File: src/rtl/phase_meter_pkg.sv
// Shared types and helpers for the two-channel encoder phase/period meter.
package phase_meter_pkg;

    // Phase measurement FSM: idle, or counting after an A-first / B-first edge
    typedef enum logic [1:0] {
        IDLE   = 2'd0,
        CNT_AB = 2'd1,
        CNT_BA = 2'd2
    } phase_state_t;

    // Increment value, saturating at the all-ones pattern of the given width.
    // Works on a 32-bit carrier so callers of any width up to 32 can share it.
    function automatic logic [31:0] sat_inc(input logic [31:0] value,
                                            input int unsigned  width);
        logic [31:0] max_val;
        max_val = (width >= 32) ? 32'hFFFF_FFFF : ((32'd1 << width) - 32'd1);
        return (value >= max_val) ? max_val : (value + 32'd1);
    endfunction

endpackage

File: src/rtl/enc_edge_sync.sv
// Synchroniser chain plus rising-edge detector for one asynchronous encoder pin.
module enc_edge_sync #(
    parameter int unsigned SYNC_STAGES = 2
) (
    input  logic clk,
    input  logic rst_n,
    input  logic clr,
    input  logic pin,
    output logic rise
);

    logic [SYNC_STAGES-1:0] sync;
    logic                   hist;
    // Shifts in ones after reset/clear; the edge output is enabled only once
    // the history flop has captured a genuine synchronised sample, so a line
    // that is already high when reset/clear drops is not reported as an edge.
    logic [SYNC_STAGES:0]   fill;

    // Synchroniser, history flop and post-clear settling tracker
    always_ff @(posedge clk or negedge rst_n) begin
        if (!rst_n) begin
            sync <= '0;
            hist <= 1'b0;
            fill <= '0;
        end else if (clr) begin
            sync <= '0;
            hist <= 1'b0;
            fill <= '0;
        end else begin
            sync <= {sync[SYNC_STAGES-2:0], pin};
            hist <= sync[SYNC_STAGES-1];
            fill <= {fill[SYNC_STAGES-1:0], 1'b1};
        end
    end

    assign rise = sync[SYNC_STAGES-1] & ~hist & fill[SYNC_STAGES];

endmodule

File: src/rtl/phase_period_meter.sv
// Two-channel encoder timing meter: signed A/B phase offset and A period,
// both in clk cycles, with saturation/timeout flags and 1-cycle valid strobes.
module phase_period_meter
    import phase_meter_pkg::*;
#(
    parameter int unsigned CNT_W       = 16,
    parameter int unsigned SYNC_STAGES = 2
) (
    input  logic             clk,
    input  logic             rst_n,
    input  logic             clr,
    input  logic             enc_a,
    input  logic             enc_b,
    output logic [CNT_W-1:0] phase_cnt,
    output logic             lead_a,
    output logic             phase_valid,
    output logic             phase_ovf,
    output logic [CNT_W-1:0] period_cnt,
    output logic             period_valid,
    output logic             period_ovf
);

    localparam logic [CNT_W-1:0] MAX = '1;
    localparam logic [CNT_W-1:0] ONE = {{(CNT_W-1){1'b0}}, 1'b1};

    logic             rise_a;
    logic             rise_b;
    phase_state_t     state;
    logic [CNT_W-1:0] cnt;
    logic [CNT_W-1:0] per;
    logic             seen_a;

    enc_edge_sync #(.SYNC_STAGES(SYNC_STAGES)) u_sync_a (
        .clk   (clk),
        .rst_n (rst_n),
        .clr   (clr),
        .pin   (enc_a),
        .rise  (rise_a)
    );

    enc_edge_sync #(.SYNC_STAGES(SYNC_STAGES)) u_sync_b (
        .clk   (clk),
        .rst_n (rst_n),
        .clr   (clr),
        .pin   (enc_b),
        .rise  (rise_b)
    );

    // Phase FSM: count from the leading edge to the lagging edge, or time out
    always_ff @(posedge clk or negedge rst_n) begin
        if (!rst_n) begin
            state       <= IDLE;
            cnt         <= '0;
            phase_cnt   <= '0;
            lead_a      <= 1'b0;
            phase_valid <= 1'b0;
            phase_ovf   <= 1'b0;
        end else if (clr) begin
            state       <= IDLE;
            cnt         <= '0;
            phase_cnt   <= '0;
            lead_a      <= 1'b0;
            phase_valid <= 1'b0;
            phase_ovf   <= 1'b0;
        end else begin
            phase_valid <= 1'b0;
            case (state)
                IDLE: begin
                    if (rise_a && rise_b) begin
                        // Coincident edges: zero offset, reported as A leading
                        phase_cnt   <= '0;
                        lead_a      <= 1'b1;
                        phase_ovf   <= 1'b0;
                        phase_valid <= 1'b1;
                    end else if (rise_a) begin
                        cnt   <= ONE;
                        state <= CNT_AB;
                    end else if (rise_b) begin
                        cnt   <= ONE;
                        state <= CNT_BA;
                    end
                end
                CNT_AB: begin
                    if (rise_b) begin
                        phase_cnt   <= cnt;
                        lead_a      <= 1'b1;
                        phase_ovf   <= 1'b0;
                        phase_valid <= 1'b1;
                        if (rise_a) begin
                            cnt <= ONE;
                        end else begin
                            state <= IDLE;
                        end
                    end else if (rise_a) begin
                        // A repeated before B arrived: measure from the newest A
                        cnt <= ONE;
                    end else if (cnt == MAX) begin
                        phase_cnt   <= MAX;
                        lead_a      <= 1'b1;
                        phase_ovf   <= 1'b1;
                        phase_valid <= 1'b1;
                        state       <= IDLE;
                    end else begin
                        cnt <= CNT_W'(sat_inc(32'(cnt), CNT_W));
                    end
                end
                CNT_BA: begin
                    if (rise_a) begin
                        phase_cnt   <= cnt;
                        lead_a      <= 1'b0;
                        phase_ovf   <= 1'b0;
                        phase_valid <= 1'b1;
                        if (rise_b) begin
                            cnt <= ONE;
                        end else begin
                            state <= IDLE;
                        end
                    end else if (rise_b) begin
                        cnt <= ONE;
                    end else if (cnt == MAX) begin
                        phase_cnt   <= MAX;
                        lead_a      <= 1'b0;
                        phase_ovf   <= 1'b1;
                        phase_valid <= 1'b1;
                        state       <= IDLE;
                    end else begin
                        cnt <= CNT_W'(sat_inc(32'(cnt), CNT_W));
                    end
                end
                default: begin
                    state <= IDLE;
                end
            endcase
        end
    end

    // Period counter: A-to-A interval, saturating, first edge only arms it
    always_ff @(posedge clk or negedge rst_n) begin
        if (!rst_n) begin
            seen_a       <= 1'b0;
            per          <= '0;
            period_cnt   <= '0;
            period_valid <= 1'b0;
            period_ovf   <= 1'b0;
        end else if (clr) begin
            seen_a       <= 1'b0;
            per          <= '0;
            period_cnt   <= '0;
            period_valid <= 1'b0;
            period_ovf   <= 1'b0;
        end else begin
            period_valid <= 1'b0;
            if (rise_a) begin
                per    <= ONE;
                seen_a <= 1'b1;
                if (seen_a) begin
                    period_cnt   <= per;
                    period_ovf   <= (per == MAX);
                    period_valid <= 1'b1;
                end
            end else if (seen_a) begin
                per <= CNT_W'(sat_inc(32'(per), CNT_W));
            end
        end
    end

endmodule

File: config.mk
export PLATFORM = ihp-sg13g2
export DESIGN_NAME = phase_period_meter
export DESIGN_NICKNAME = d
export VERILOG_FILES = /design/src/rtl/phase_meter_pkg.sv /design/src/rtl/enc_edge_sync.sv /design/src/rtl/phase_period_meter.sv
export SDC_FILE = /design/constraint.sdc
export NUM_CORES = 1
export LEC_CHECK = 0
export BUFFER_PORTS_ARGS = -buffer_cell sg13g2_buf_2
export CELL_PAD_IN_SITES_DETAIL_PLACEMENT = 1
export CELL_PAD_IN_SITES_GLOBAL_PLACEMENT = 2
export CORE_MARGIN = 20
export CORE_UTILIZATION = 39
export DETAILED_ROUTE_END_ITERATION = 6
export GPL_TIMING_DRIVEN = 1
export PLACE_DENSITY = 0.82
export SLEW_MARGIN = 20
export SYNTH_ARGS = -nofsm -noshare
export SYNTH_HDL_FRONTEND = slang
export SYNTH_SLANG_ARGS = --single-unit
File: constraint.sdc
create_clock -name clk -period 1.45 [get_ports clk]
set_input_delay 0.145 -clock clk [delete_from_list [all_inputs] [get_ports clk]]
set_output_delay 0.145 -clock clk [all_outputs]
set_load 0.01 [all_outputs]
==> results of run 1 <==
## flip-flops by register name (all words and copies together) (netlist names)
register	flops
cnt	16
lead_a	1
per	16
period_cnt	16
period_ovf	1
period_valid	1
phase_cnt	16
phase_ovf	1
phase_valid	1
seen_a	1
state	2
u_sync_a.fill	1
u_sync_a.hist	1
u_sync_a.sync	2
u_sync_b.fill	2
u_sync_b.hist	1
u_sync_b.sync	2
## area by class of cell
| cell class | count | share of cell area (%) |
|---|---|---|
| clock buffers | 17 | 7.96 |
| clock inverters | 15 | 0.868 |
| inverters | 53 | 3.07 |
| multi-input cells | 322 | 33.9 |
| flip-flops and latches | 81 | 42.2 |
| repair buffers | 129 | 12.0 |
## metal layers
metal / vias up / track usage, %
Metal5: - / 0
Metal4: 0 / 0
Metal3: 83 / 10.7
Metal1: 2037 / -
Metal2: 1937 / 18.6
## cell usage in the layout (no fill, tap or decap)
master / instances
buf_8: 3
nor4_2: 2
a21oi_1: 55
nor2b_1: 20
nand3b_1: 4
and3_1: 4
buf_2: 50
nand4_1: 9
buf_16: 16
xor2_1: 1
a21o_1: 3
nor4_1: 6
and4_1: 6
dfrbpq_2: 1
mux2_1: 4
nand2_2: 1
nand2b_1: 10
nand2_1: 25
buf_1: 68
nor2_2: 2
nor2_1: 27
buf_4: 7
a221oi_1: 18
and3_2: 1
inv_1: 68
a21oi_2: 1
nand3_1: 21
dlygate4sd3_1: 2
or3_1: 2
nor2b_2: 2
and2_1: 6
a22oi_1: 28
o21ai_1: 29
or2_1: 8
nor3_1: 24
dfrbpq_1: 80
nor3_2: 3
## cells in the mapped netlist (all sizes together) (2+ instances only)
library cell / count
a21oi: 56
and3: 5
a221oi: 18
nand2: 26
a21o: 3
and4: 6
or2: 8
nand3b: 4
o21ai: 29
nand3: 21
a22oi: 28
nor2b: 22
buf: 45
nand4: 9
nand2b: 10
mux2: 4
nor3: 27
or3: 2
dfrbpq: 81
and2: 6
nor2: 29
nor4: 8
inv: 53
## stage by stage
step	setup WS (ns)	hold WS (ns)	instance area, um^2	std cells
final	0.0643	0.0233	9410	617
after global routing	-0.0190	0.0180	9410	617
after CTS	0.0394	0.0112	9350	612
after detailed placement	-0.0477	0.252	8480	578
after global placement	-0.0412	0.249	8480	578
after floorplan	0.291	0.235	7900	501
## cell families (layout without fill, tap and decap cells)
| kind of cell | count (synthesis) | in the layout |
|---|---|---|
| AO/OA/AOI/OAI | 134 | 134 |
| flip-flops | 81 | 81 |
| XOR/XNOR | 1 | 1 |
| AND/OR/NAND/NOR | 183 | 183 |
| buffers and inverters | 98 | 214 |
| multiplexers | 4 | 4 |
## how the worst max path moves through the flow
stage	start	to	depth (start not counted)	slack, ns
floorplan	cnt[3]	lead_a	8	0.29
finish	u_sync_a.fill[2]	phase_ovf	8	0.06
global placement	u_sync_a.fill[2]	period_cnt[7]	6	-0.04
global route	u_sync_b.sync[1]	phase_ovf	8	-0.02
detailed placement	u_sync_a.fill[2]	period_cnt[9]	6	-0.05
CTS	per[7]	per[10]	6	0.04
## power by group
part           internal, W  switching (W)  total (W)
Combinational    0.0000570       0.000105   0.000162
Sequential         0.00304     0.00000666    0.00305
Clock              0.00168       0.000769    0.00245
Total              0.00478       0.000880    0.00566
## timing repair
| item | CTS | global route |
|---|---|---|
| hold endpoints to repair | 2 | 0 |
| resized for setup | 1 | 6 |
| cloned | 0 | 0 |
| setup buffers | 0 | 5 |
| hold buffers | 2 | 0 |
| setup endpoints to repair | 13 | 26 |
| pin swaps | 0 | 4 |
==> out/results.ini, run 1 <==
[setup_path]
critPathMaxFanout=8
worst_r2r_startpoint=u_sync_a.fill[2]
r2r-end=phase_ovf
start_kind=register
worst-r2r-setup-slack_ns=0.06
cp_top_family=buffers and inverters
rr_worst_depth=8
worstPathRequired_ns=1.63
path_cells=nand3b_1, buf_1, mux2_1, a221oi_1, buf_8, buf_4, o21ai_1, and2_1
slowest_delay_ns=0.21
crit_type=register to register
crit_slowest_cell=dfrbpq_2
path_buf_inv=3
end_kind=register
cp.arrival_ns=1.57

[final_layout]
multi_input_area_mm2=0.00319
layout-drive-gt1-share_pct=14.4
finalNetCount=609
n_fill_cell=1324
areaGrowthSynthToFinish_pct=19.2
seq_area_mm2=0.00397
fin_util_pct=48.7
diodes=0

[drt]
wl_metal4_um=412
ant_nets=0
drtPass1Iterations=4
drc=0
metal3_length_um=7230
drt-wirelength-per-cell_um=28.0
wl_metal2_um=9600
drt_iter0_drc=221
routed.top_layer=Metal4
finalWirelength_um=17200
avgViaCountPerCell=6.58
routed-via-count=4057

[power]
leakagePower_nw=615
report.power.total_w=0.00566
powerDensity_mw_per_mm2=601
ir_drop_v=0.00733

[sta]
finalSetupViolations=0
max_freq_mhz=722
finalHoldViolations=0
period_needed_ns=1.39
relSlewSlack_pct=87.9
slew_viol_final=0
drv_fanout=1
fin_setup_tns_ns=0
tightest_slew_ns=0.303
fin_skew_ns=0.00393
period_share_pct=95.6

[synthesis]
yosysTopAreaCellShare_pct=50.3
synth.largest_area_cell=dfrbpq_1
synth_comb_area_leader=simple AND/OR/NAND/NOR gates
synth-seq-cells=81
synth_xor_xnor_area_share_pct=0.184
netlist_instances=501
synth_simple_gate_area_share_pct=21.5
synth-compound-area-share_pct=17.5
syn_area_mm2=0.00790
avgSynthCellArea_um2=15.8
ys_warn_count=1
ys_top_cells_by_area=dfrbpq_1 (50%), a21oi_1 (6.3%), a22oi_1 (3.8%)
synthMuxAreaShare_pct=0.919
synth_seq_area_share_pct=50.3
synth-main-ff-cell=dfrbpq_1
synth_cell_type_count=32
syn_nets=506

[grt]
grt_usage_pct=7.09
grt_pass1_wl_um=27400
grt_max_degree=17
grt_overflow=0
antenna_found_initial=0
grt_pass1_vias=4166

[worst_hold_path]
holdPathStages=2
min_path_type=input pin to register
hold_start=clr
hold_path_end=u_sync_a.hist

[flow_run]
maxCapViolCount=0

[cts]
path_clk_slew_ns=0.03
cts_buffers=17
cts_tree=built
htreeDepth=4
clock_path_buffers=2
cts_sinks=81
clk_latency_ns=0.29
cts-root-buf=buf_8

[placement]
io_buffers=41
dp_hpwl_um=13200
gp_congestion=0.490

[die]
start_util_pct=40.8
die_w_um=182
die_h_um=182
core-area_mm2=0.0193
n_tap_cell=0
ios=42
rows=36
fp.dieArea_mm2=0.0332

[run_status]
violations=max-fanout violations
status=finished with violations

(Power assumes the default switching activity.)
==> run 2, diff against run 1 <==
- CORE_UTILIZATION: 39 -> 40
- PLACE_DENSITY: 0.82 -> 0.83
- SYNTH_HIERARCHICAL: not set -> 1
==> run 2 against run 1 <==
  * The flow still finishes with violations (max-fanout violations)
  * Routed wire length increased by 5.8%
  * Power increased by 2.5%
  * Critical path type unchanged
  * Critical path depth unchanged
  * Final area increased by 2.2%
  * Via count about the same
==> out/results.ini, run 2 <==
[cts]
cts-root-buf=buf_8
htreeDepth=4
cts_sinks=84
cts_tree=built
clock_path_buffers=2
path_clk_slew_ns=0.03
clk_latency_ns=0.30
cts_buffers=17

[grt]
antenna_found_initial=0
busiest_layer=Metal2
grtUsagemetal3_pct=12.3
use_metal2_pct=18.4
grt_max_degree=17
grt_usage_pct=7.50
grtUsagemetal4_pct=0
grt_overflow=0
grt_pass1_vias=4225
grt_pass1_wl_um=28600

[power]
leakagePower_nw=596
powerDensity_mw_per_mm2=603
ir_drop_v=0.0176

[setup_path]
crit_type=register to register
cp_top_family=simple AND/OR/NAND/NOR gates
worstPathRequired_ns=1.59
crit_top_cell=buf_2
start_kind=register
path_cells=and4_1, nand4_1, buf_2, nor3_2, buf_2, a21o_2, a21oi_2, o21ai_1
critPathMaxFanout=5
path_buf_inv=2
worst-r2r-setup-slack_ns=0.07
slowest_delay_ns=0.19
cp.arrival_ns=1.52
crit_slowest_cell=and4_1
end_kind=register

[drt]
drt_iter0_drc=194
drc=0
drt-wirelength-per-cell_um=28.8
finalWirelength_um=18200
drtPass1Iterations=4
ant_nets=0
routed-via-count=4053
avgViaCountPerCell=6.39

[synthesis]
yosysMostFrequentCell=dfrbpq_1
avgSynthCellArea_um2=16.1
ys_top_cells_by_area=dfrbpq_1 (51%), a22oi_1 (5.8%), o21ai_1 (5.6%)
syn_area_mm2=0.00804
netlist_top_cells_count=dfrbpq_1 (84), o21ai_1 (50), inv_1 (46)
synth-seq-cells=84
synth_comb_area_leader=simple AND/OR/NAND/NOR gates
netlist_instances=499
synth_seq_area_share_pct=51.2
synth_xor_xnor_area_share_pct=0.542
synth-compound-area-share_pct=18.1
synthMuxAreaShare_pct=0.677
yosysTopAreaCellShare_pct=51.2
synth.largest_area_cell=dfrbpq_1
synth_cell_type_count=35
synth-main-ff-cell=dfrbpq_1
syn_nets=504
ys_warn_count=5
synth_simple_gate_area_share_pct=20.5

[run_status]
violations=max-fanout violations
status=finished with violations

[placement]
dp_hpwl_um=13600
pre_cts_ws_ns=0.00733
gp_congestion=0.484
io_buffers=41

[die]
die_h_um=182
rows=36
start_util_pct=41.7
n_tap_cell=0
die_w_um=182
core-area_mm2=0.0193
fp.dieArea_mm2=0.0331
ios=42

[final_layout]
fin_util_pct=49.9
diodes=0
final_cell_mix=dfrbpq_1 (84), buf_1 (80), inv_1 (57)
finalNetCount=629
layout-drive-gt1-share_pct=16.1
final_common_cell=dfrbpq_1
areaGrowthSynthToFinish_pct=19.5

[sta]
period_needed_ns=1.38
period_share_pct=95.5
tightest_slew_ns=0.331
setup_slack_ns=0.0660
fin_skew_ns=0.0121
slew_viol_final=0
max_freq_mhz=723
finalHoldViolations=0
finalSetupViolations=0
grt_setup_unrepaired=true
drv_fanout=1
relSlewSlack_pct=86.8

[flow_run]
maxCapViolCount=0

[worst_hold_path]
min_path_type=input pin to register

[run 2: cells by family after synthesis]
| logic type | Yosys count |
|---|---|
| and+or+nand+nor | 181 |
| DFF | 84 |
| xor gates and xnor gates | 3 |
| buffers and inverters | 85 |
| muxes | 3 |
| AOI/OAI and AO/OA | 143 |
[run 2: what timing repair did]
item	in CTS	in global routing
setup endpoints to repair	1	30
setup buffers	0	19
hold endpoints to repair	2	0
gates resized for setup	1	20
pin swaps	0	12
hold buffers	2	0
[run 2: metrics by stage]
stage,TNS (ns),hold WS [ns],std cells,total power (W),instance area [um^2]
3_5_place_dp,0,0.250,584,0.00338,8570
5_1_grt,-0.201,0.00749,634,0.00597,9610
2_1_floorplan,0,0.196,499,0.00330,8040
4_1_cts,0,0.0206,615,0.00585,9420
6_report,0,0.0208,634,0.00580,9610
3_3_place_gp,0,0.248,584,0.00338,8570
[run 2: final cells by class]
class,count,area (um^2)
multi-input combinational,330,3220
inverter,48,267
timing repair buffer,143,1190
sequential,84,4120
fill,1324,9650
clock inverter,12,65.3
clock buffer,17,749
[run 2: routing by layer]
layer	part of all wire, %	wire length, um
Metal5	0	0
Metal4	1.8	333
Metal3	46	8400
Metal2	52	9510
[run 2: path summary, 6_finish.rpt]
kind                                  start                to  depth (start not counted)
hold / removal                          clr  u_sync_a/fill[0]                          2
setup reg to reg                     cnt[0]            cnt[8]                          8
min in group asynchronous             rst_n            cnt[6]                          1
hold reg to reg            u_sync_a/fill[0]  u_sync_a/fill[1]                          1
setup / recovery                     cnt[0]            cnt[8]                          8
max in group asynchronous             rst_n            cnt[5]                          3
[run 2: power by group]
part | total (W) | switching (W) | internal [W]
clock network | 0.00244 | 0.000763 | 0.00167
logic | 0.000178 | 0.000118 | 0.0000604
registers | 0.00318 | 0.0000134 | 0.00317
total | 0.00580 | 0.000894 | 0.00491
==> run 3, diff against run 2 <==
- CELL_PAD_IN_SITES_DETAIL_PLACEMENT: 1 -> 0
- CELL_PAD_IN_SITES_GLOBAL_PLACEMENT: 2 -> 1
- CORE_ASPECT_RATIO: not set -> 1.4
- CORE_UTILIZATION: 40 -> 45
- GPL_TIMING_DRIVEN: 1 -> 0
- PLACE_DENSITY: 0.83 -> 0.79
==> run 3 against run 2 <==
  * The flow finishes with violations (max-fanout violations, negative setup slack)
  * Worst hold slack improved by 0.081 ns
  * Core utilization increased by 9.3 points
  * Sequential power about the same
  * Cell count is 4.9% higher
  * Critical path depth grew 1
==> out/results.ini, run 3 (same netlist as run 2, synthesis figures left out) <==
[run_status]
status=finished with violations
violations=max-fanout violations, negative setup slack

[cts]
cts_sinks=84
clk_latency_ns=0.30
cts-root-buf=buf_8
path_clk_slew_ns=0.03
clock_path_buffers=2
htreeDepth=4
cts_buffers=17
cts_tree=built

[die]
ios=42
n_tap_cell=0
rows=41
start_util_pct=46.0
core-area_mm2=0.0175
die_w_um=153
fp.dieArea_mm2=0.0303
die_h_um=198

[drt]
wl_metal2_um=10100
routed-via-count=4368
finalWirelength_um=18600
drtPass1Iterations=4
avgViaCountPerCell=6.57
drc=0
ant_nets=0
wl_metal4_um=1720
drt_iter0_drc=305
metal3_length_um=6800
drt-wirelength-per-cell_um=28.0

[sta]
setup_slack_ns=-0.00397
max_freq_mhz=688
tightest_slew_ns=0.387
relSlewSlack_pct=84.5
fin_setup_tns_ns=-0.00397
finalSetupViolations=1
finalHoldViolations=0
period_share_pct=100
fin_skew_ns=0.0176
period_needed_ns=1.45
drv_fanout=1
slew_viol_final=0
grt_setup_unrepaired=true

[grt]
grt_pass1_vias=4229
antenna_found_initial=0
grt_pass1_wl_um=29100
grt_overflow=0
grt_max_degree=17
grt_usage_pct=8.48

[final_layout]
finalNetCount=660
areaGrowthSynthToFinish_pct=28.6
diodes=0
n_fill_cell=919
fin_util_pct=59.2
multi_input_area_mm2=0.00330
layout-drive-gt1-share_pct=22.4
fin_area_mm2=0.0103
final_cell_mix=buf_1 (81), dfrbpq_1 (81), buf_2 (60)
seq_area_mm2=0.00412

[placement]
gp_congestion=0.488
dp_hpwl_um=13300
pre_cts_ws_ns=-0.655
io_buffers=41
place_area_mm2=0.00874

[power]
pwr-share-comb_pct=3.8
leakagePower_nw=521
p_int_w=0.00494
ir_drop_v=0.0122
power_switching_w=0.000914
pwr-share-clk_pct=41.8
swShare_pct=15.6
seqPwrFrac_pct=54.4
powerDensity_mw_per_mm2=566

[setup_path]
worstPathRequired_ns=1.61
end_kind=register
critPathMaxFanout=8
crit_type=register to register
cp.arrival_ns=1.61
start_kind=register

[flow_run]
maxCapViolCount=0

[worst_hold_path]
min_path_type=input pin to register

==> run 3: metal layers <==
metal / part of all wire [%] / GRT usage, %
Metal2: 54 / 24.3
Metal5: 0.027 / 0
Metal4: 9.2 / 0.835
Metal3: 37 / 10.7
==> run 3: final timing paths <==
kind                                   from          endpoint  slack, ns  cells after the start
max                                state[1]           cnt[14]     -0.004                      9
min                                     clr     u_sync_a/hist       0.10                      3
max reg2reg                        state[1]           cnt[14]     -0.004                      9
min reg2reg                u_sync_b/fill[0]  u_sync_b/fill[1]       0.26                      1
max in group asynchronous             rst_n           per[11]       0.67                      4
min in group asynchronous             rst_n    period_cnt[14]       0.20                      2
==> run 3: worst max-delay path, stage by stage (launching register included) <==
cell and delay [ns]:
dfrbpq_2 0.20, buf_4 0.10, buf_4 0.11, nor2b_2 0.15
a21oi_2 0.06, or2_2 0.19, buf_8 0.11, a221oi_1 0.20
nand2b_1 0.11, o21ai_1 0.09
==> run 3: cell type report <==
class	instances	share of cell area, %
clock inverters	12	0.632
clock buffers	17	7.25
multi-input cells	330	31.9
repair buffers	145	14.0
inverters	48	2.58
plain buffers	29	3.74
flip-flops and latches	84	39.8
==> run 3: what timing repair did <==
item                       in CTS  in global routing
setup endpoints to repair      50                 42
setup buffers                  41                 18
hold endpoints to repair        2                  0
hold buffers                    2                  0
gates resized for setup        61                 35
pin swaps                      17                 27
==> run 3: through the flow <==
stage,hold WS (ns),power [W],cells
2_1_floorplan,0.196,0.00330,499
3_3_place_gp,0.248,0.00337,540
3_5_place_dp,0.251,0.00339,585
4_1_cts,0.0900,0.00587,653
5_1_grt,0.125,0.00601,665
6_report,0.101,0.00585,665
==> run 3: power by group through the flow <==
stage / clock, W / combinational, W / sequential [W]
after floorplan: 0 / 0.0000914 / 0.00321
after global placement: 0 / 0.000155 / 0.00322
after detailed placement: 0 / 0.000180 / 0.00321
after CTS: 0.00248 / 0.000211 / 0.00318
after global routing: 0.00258 / 0.000241 / 0.00318
final: 0.00245 / 0.000220 / 0.00318
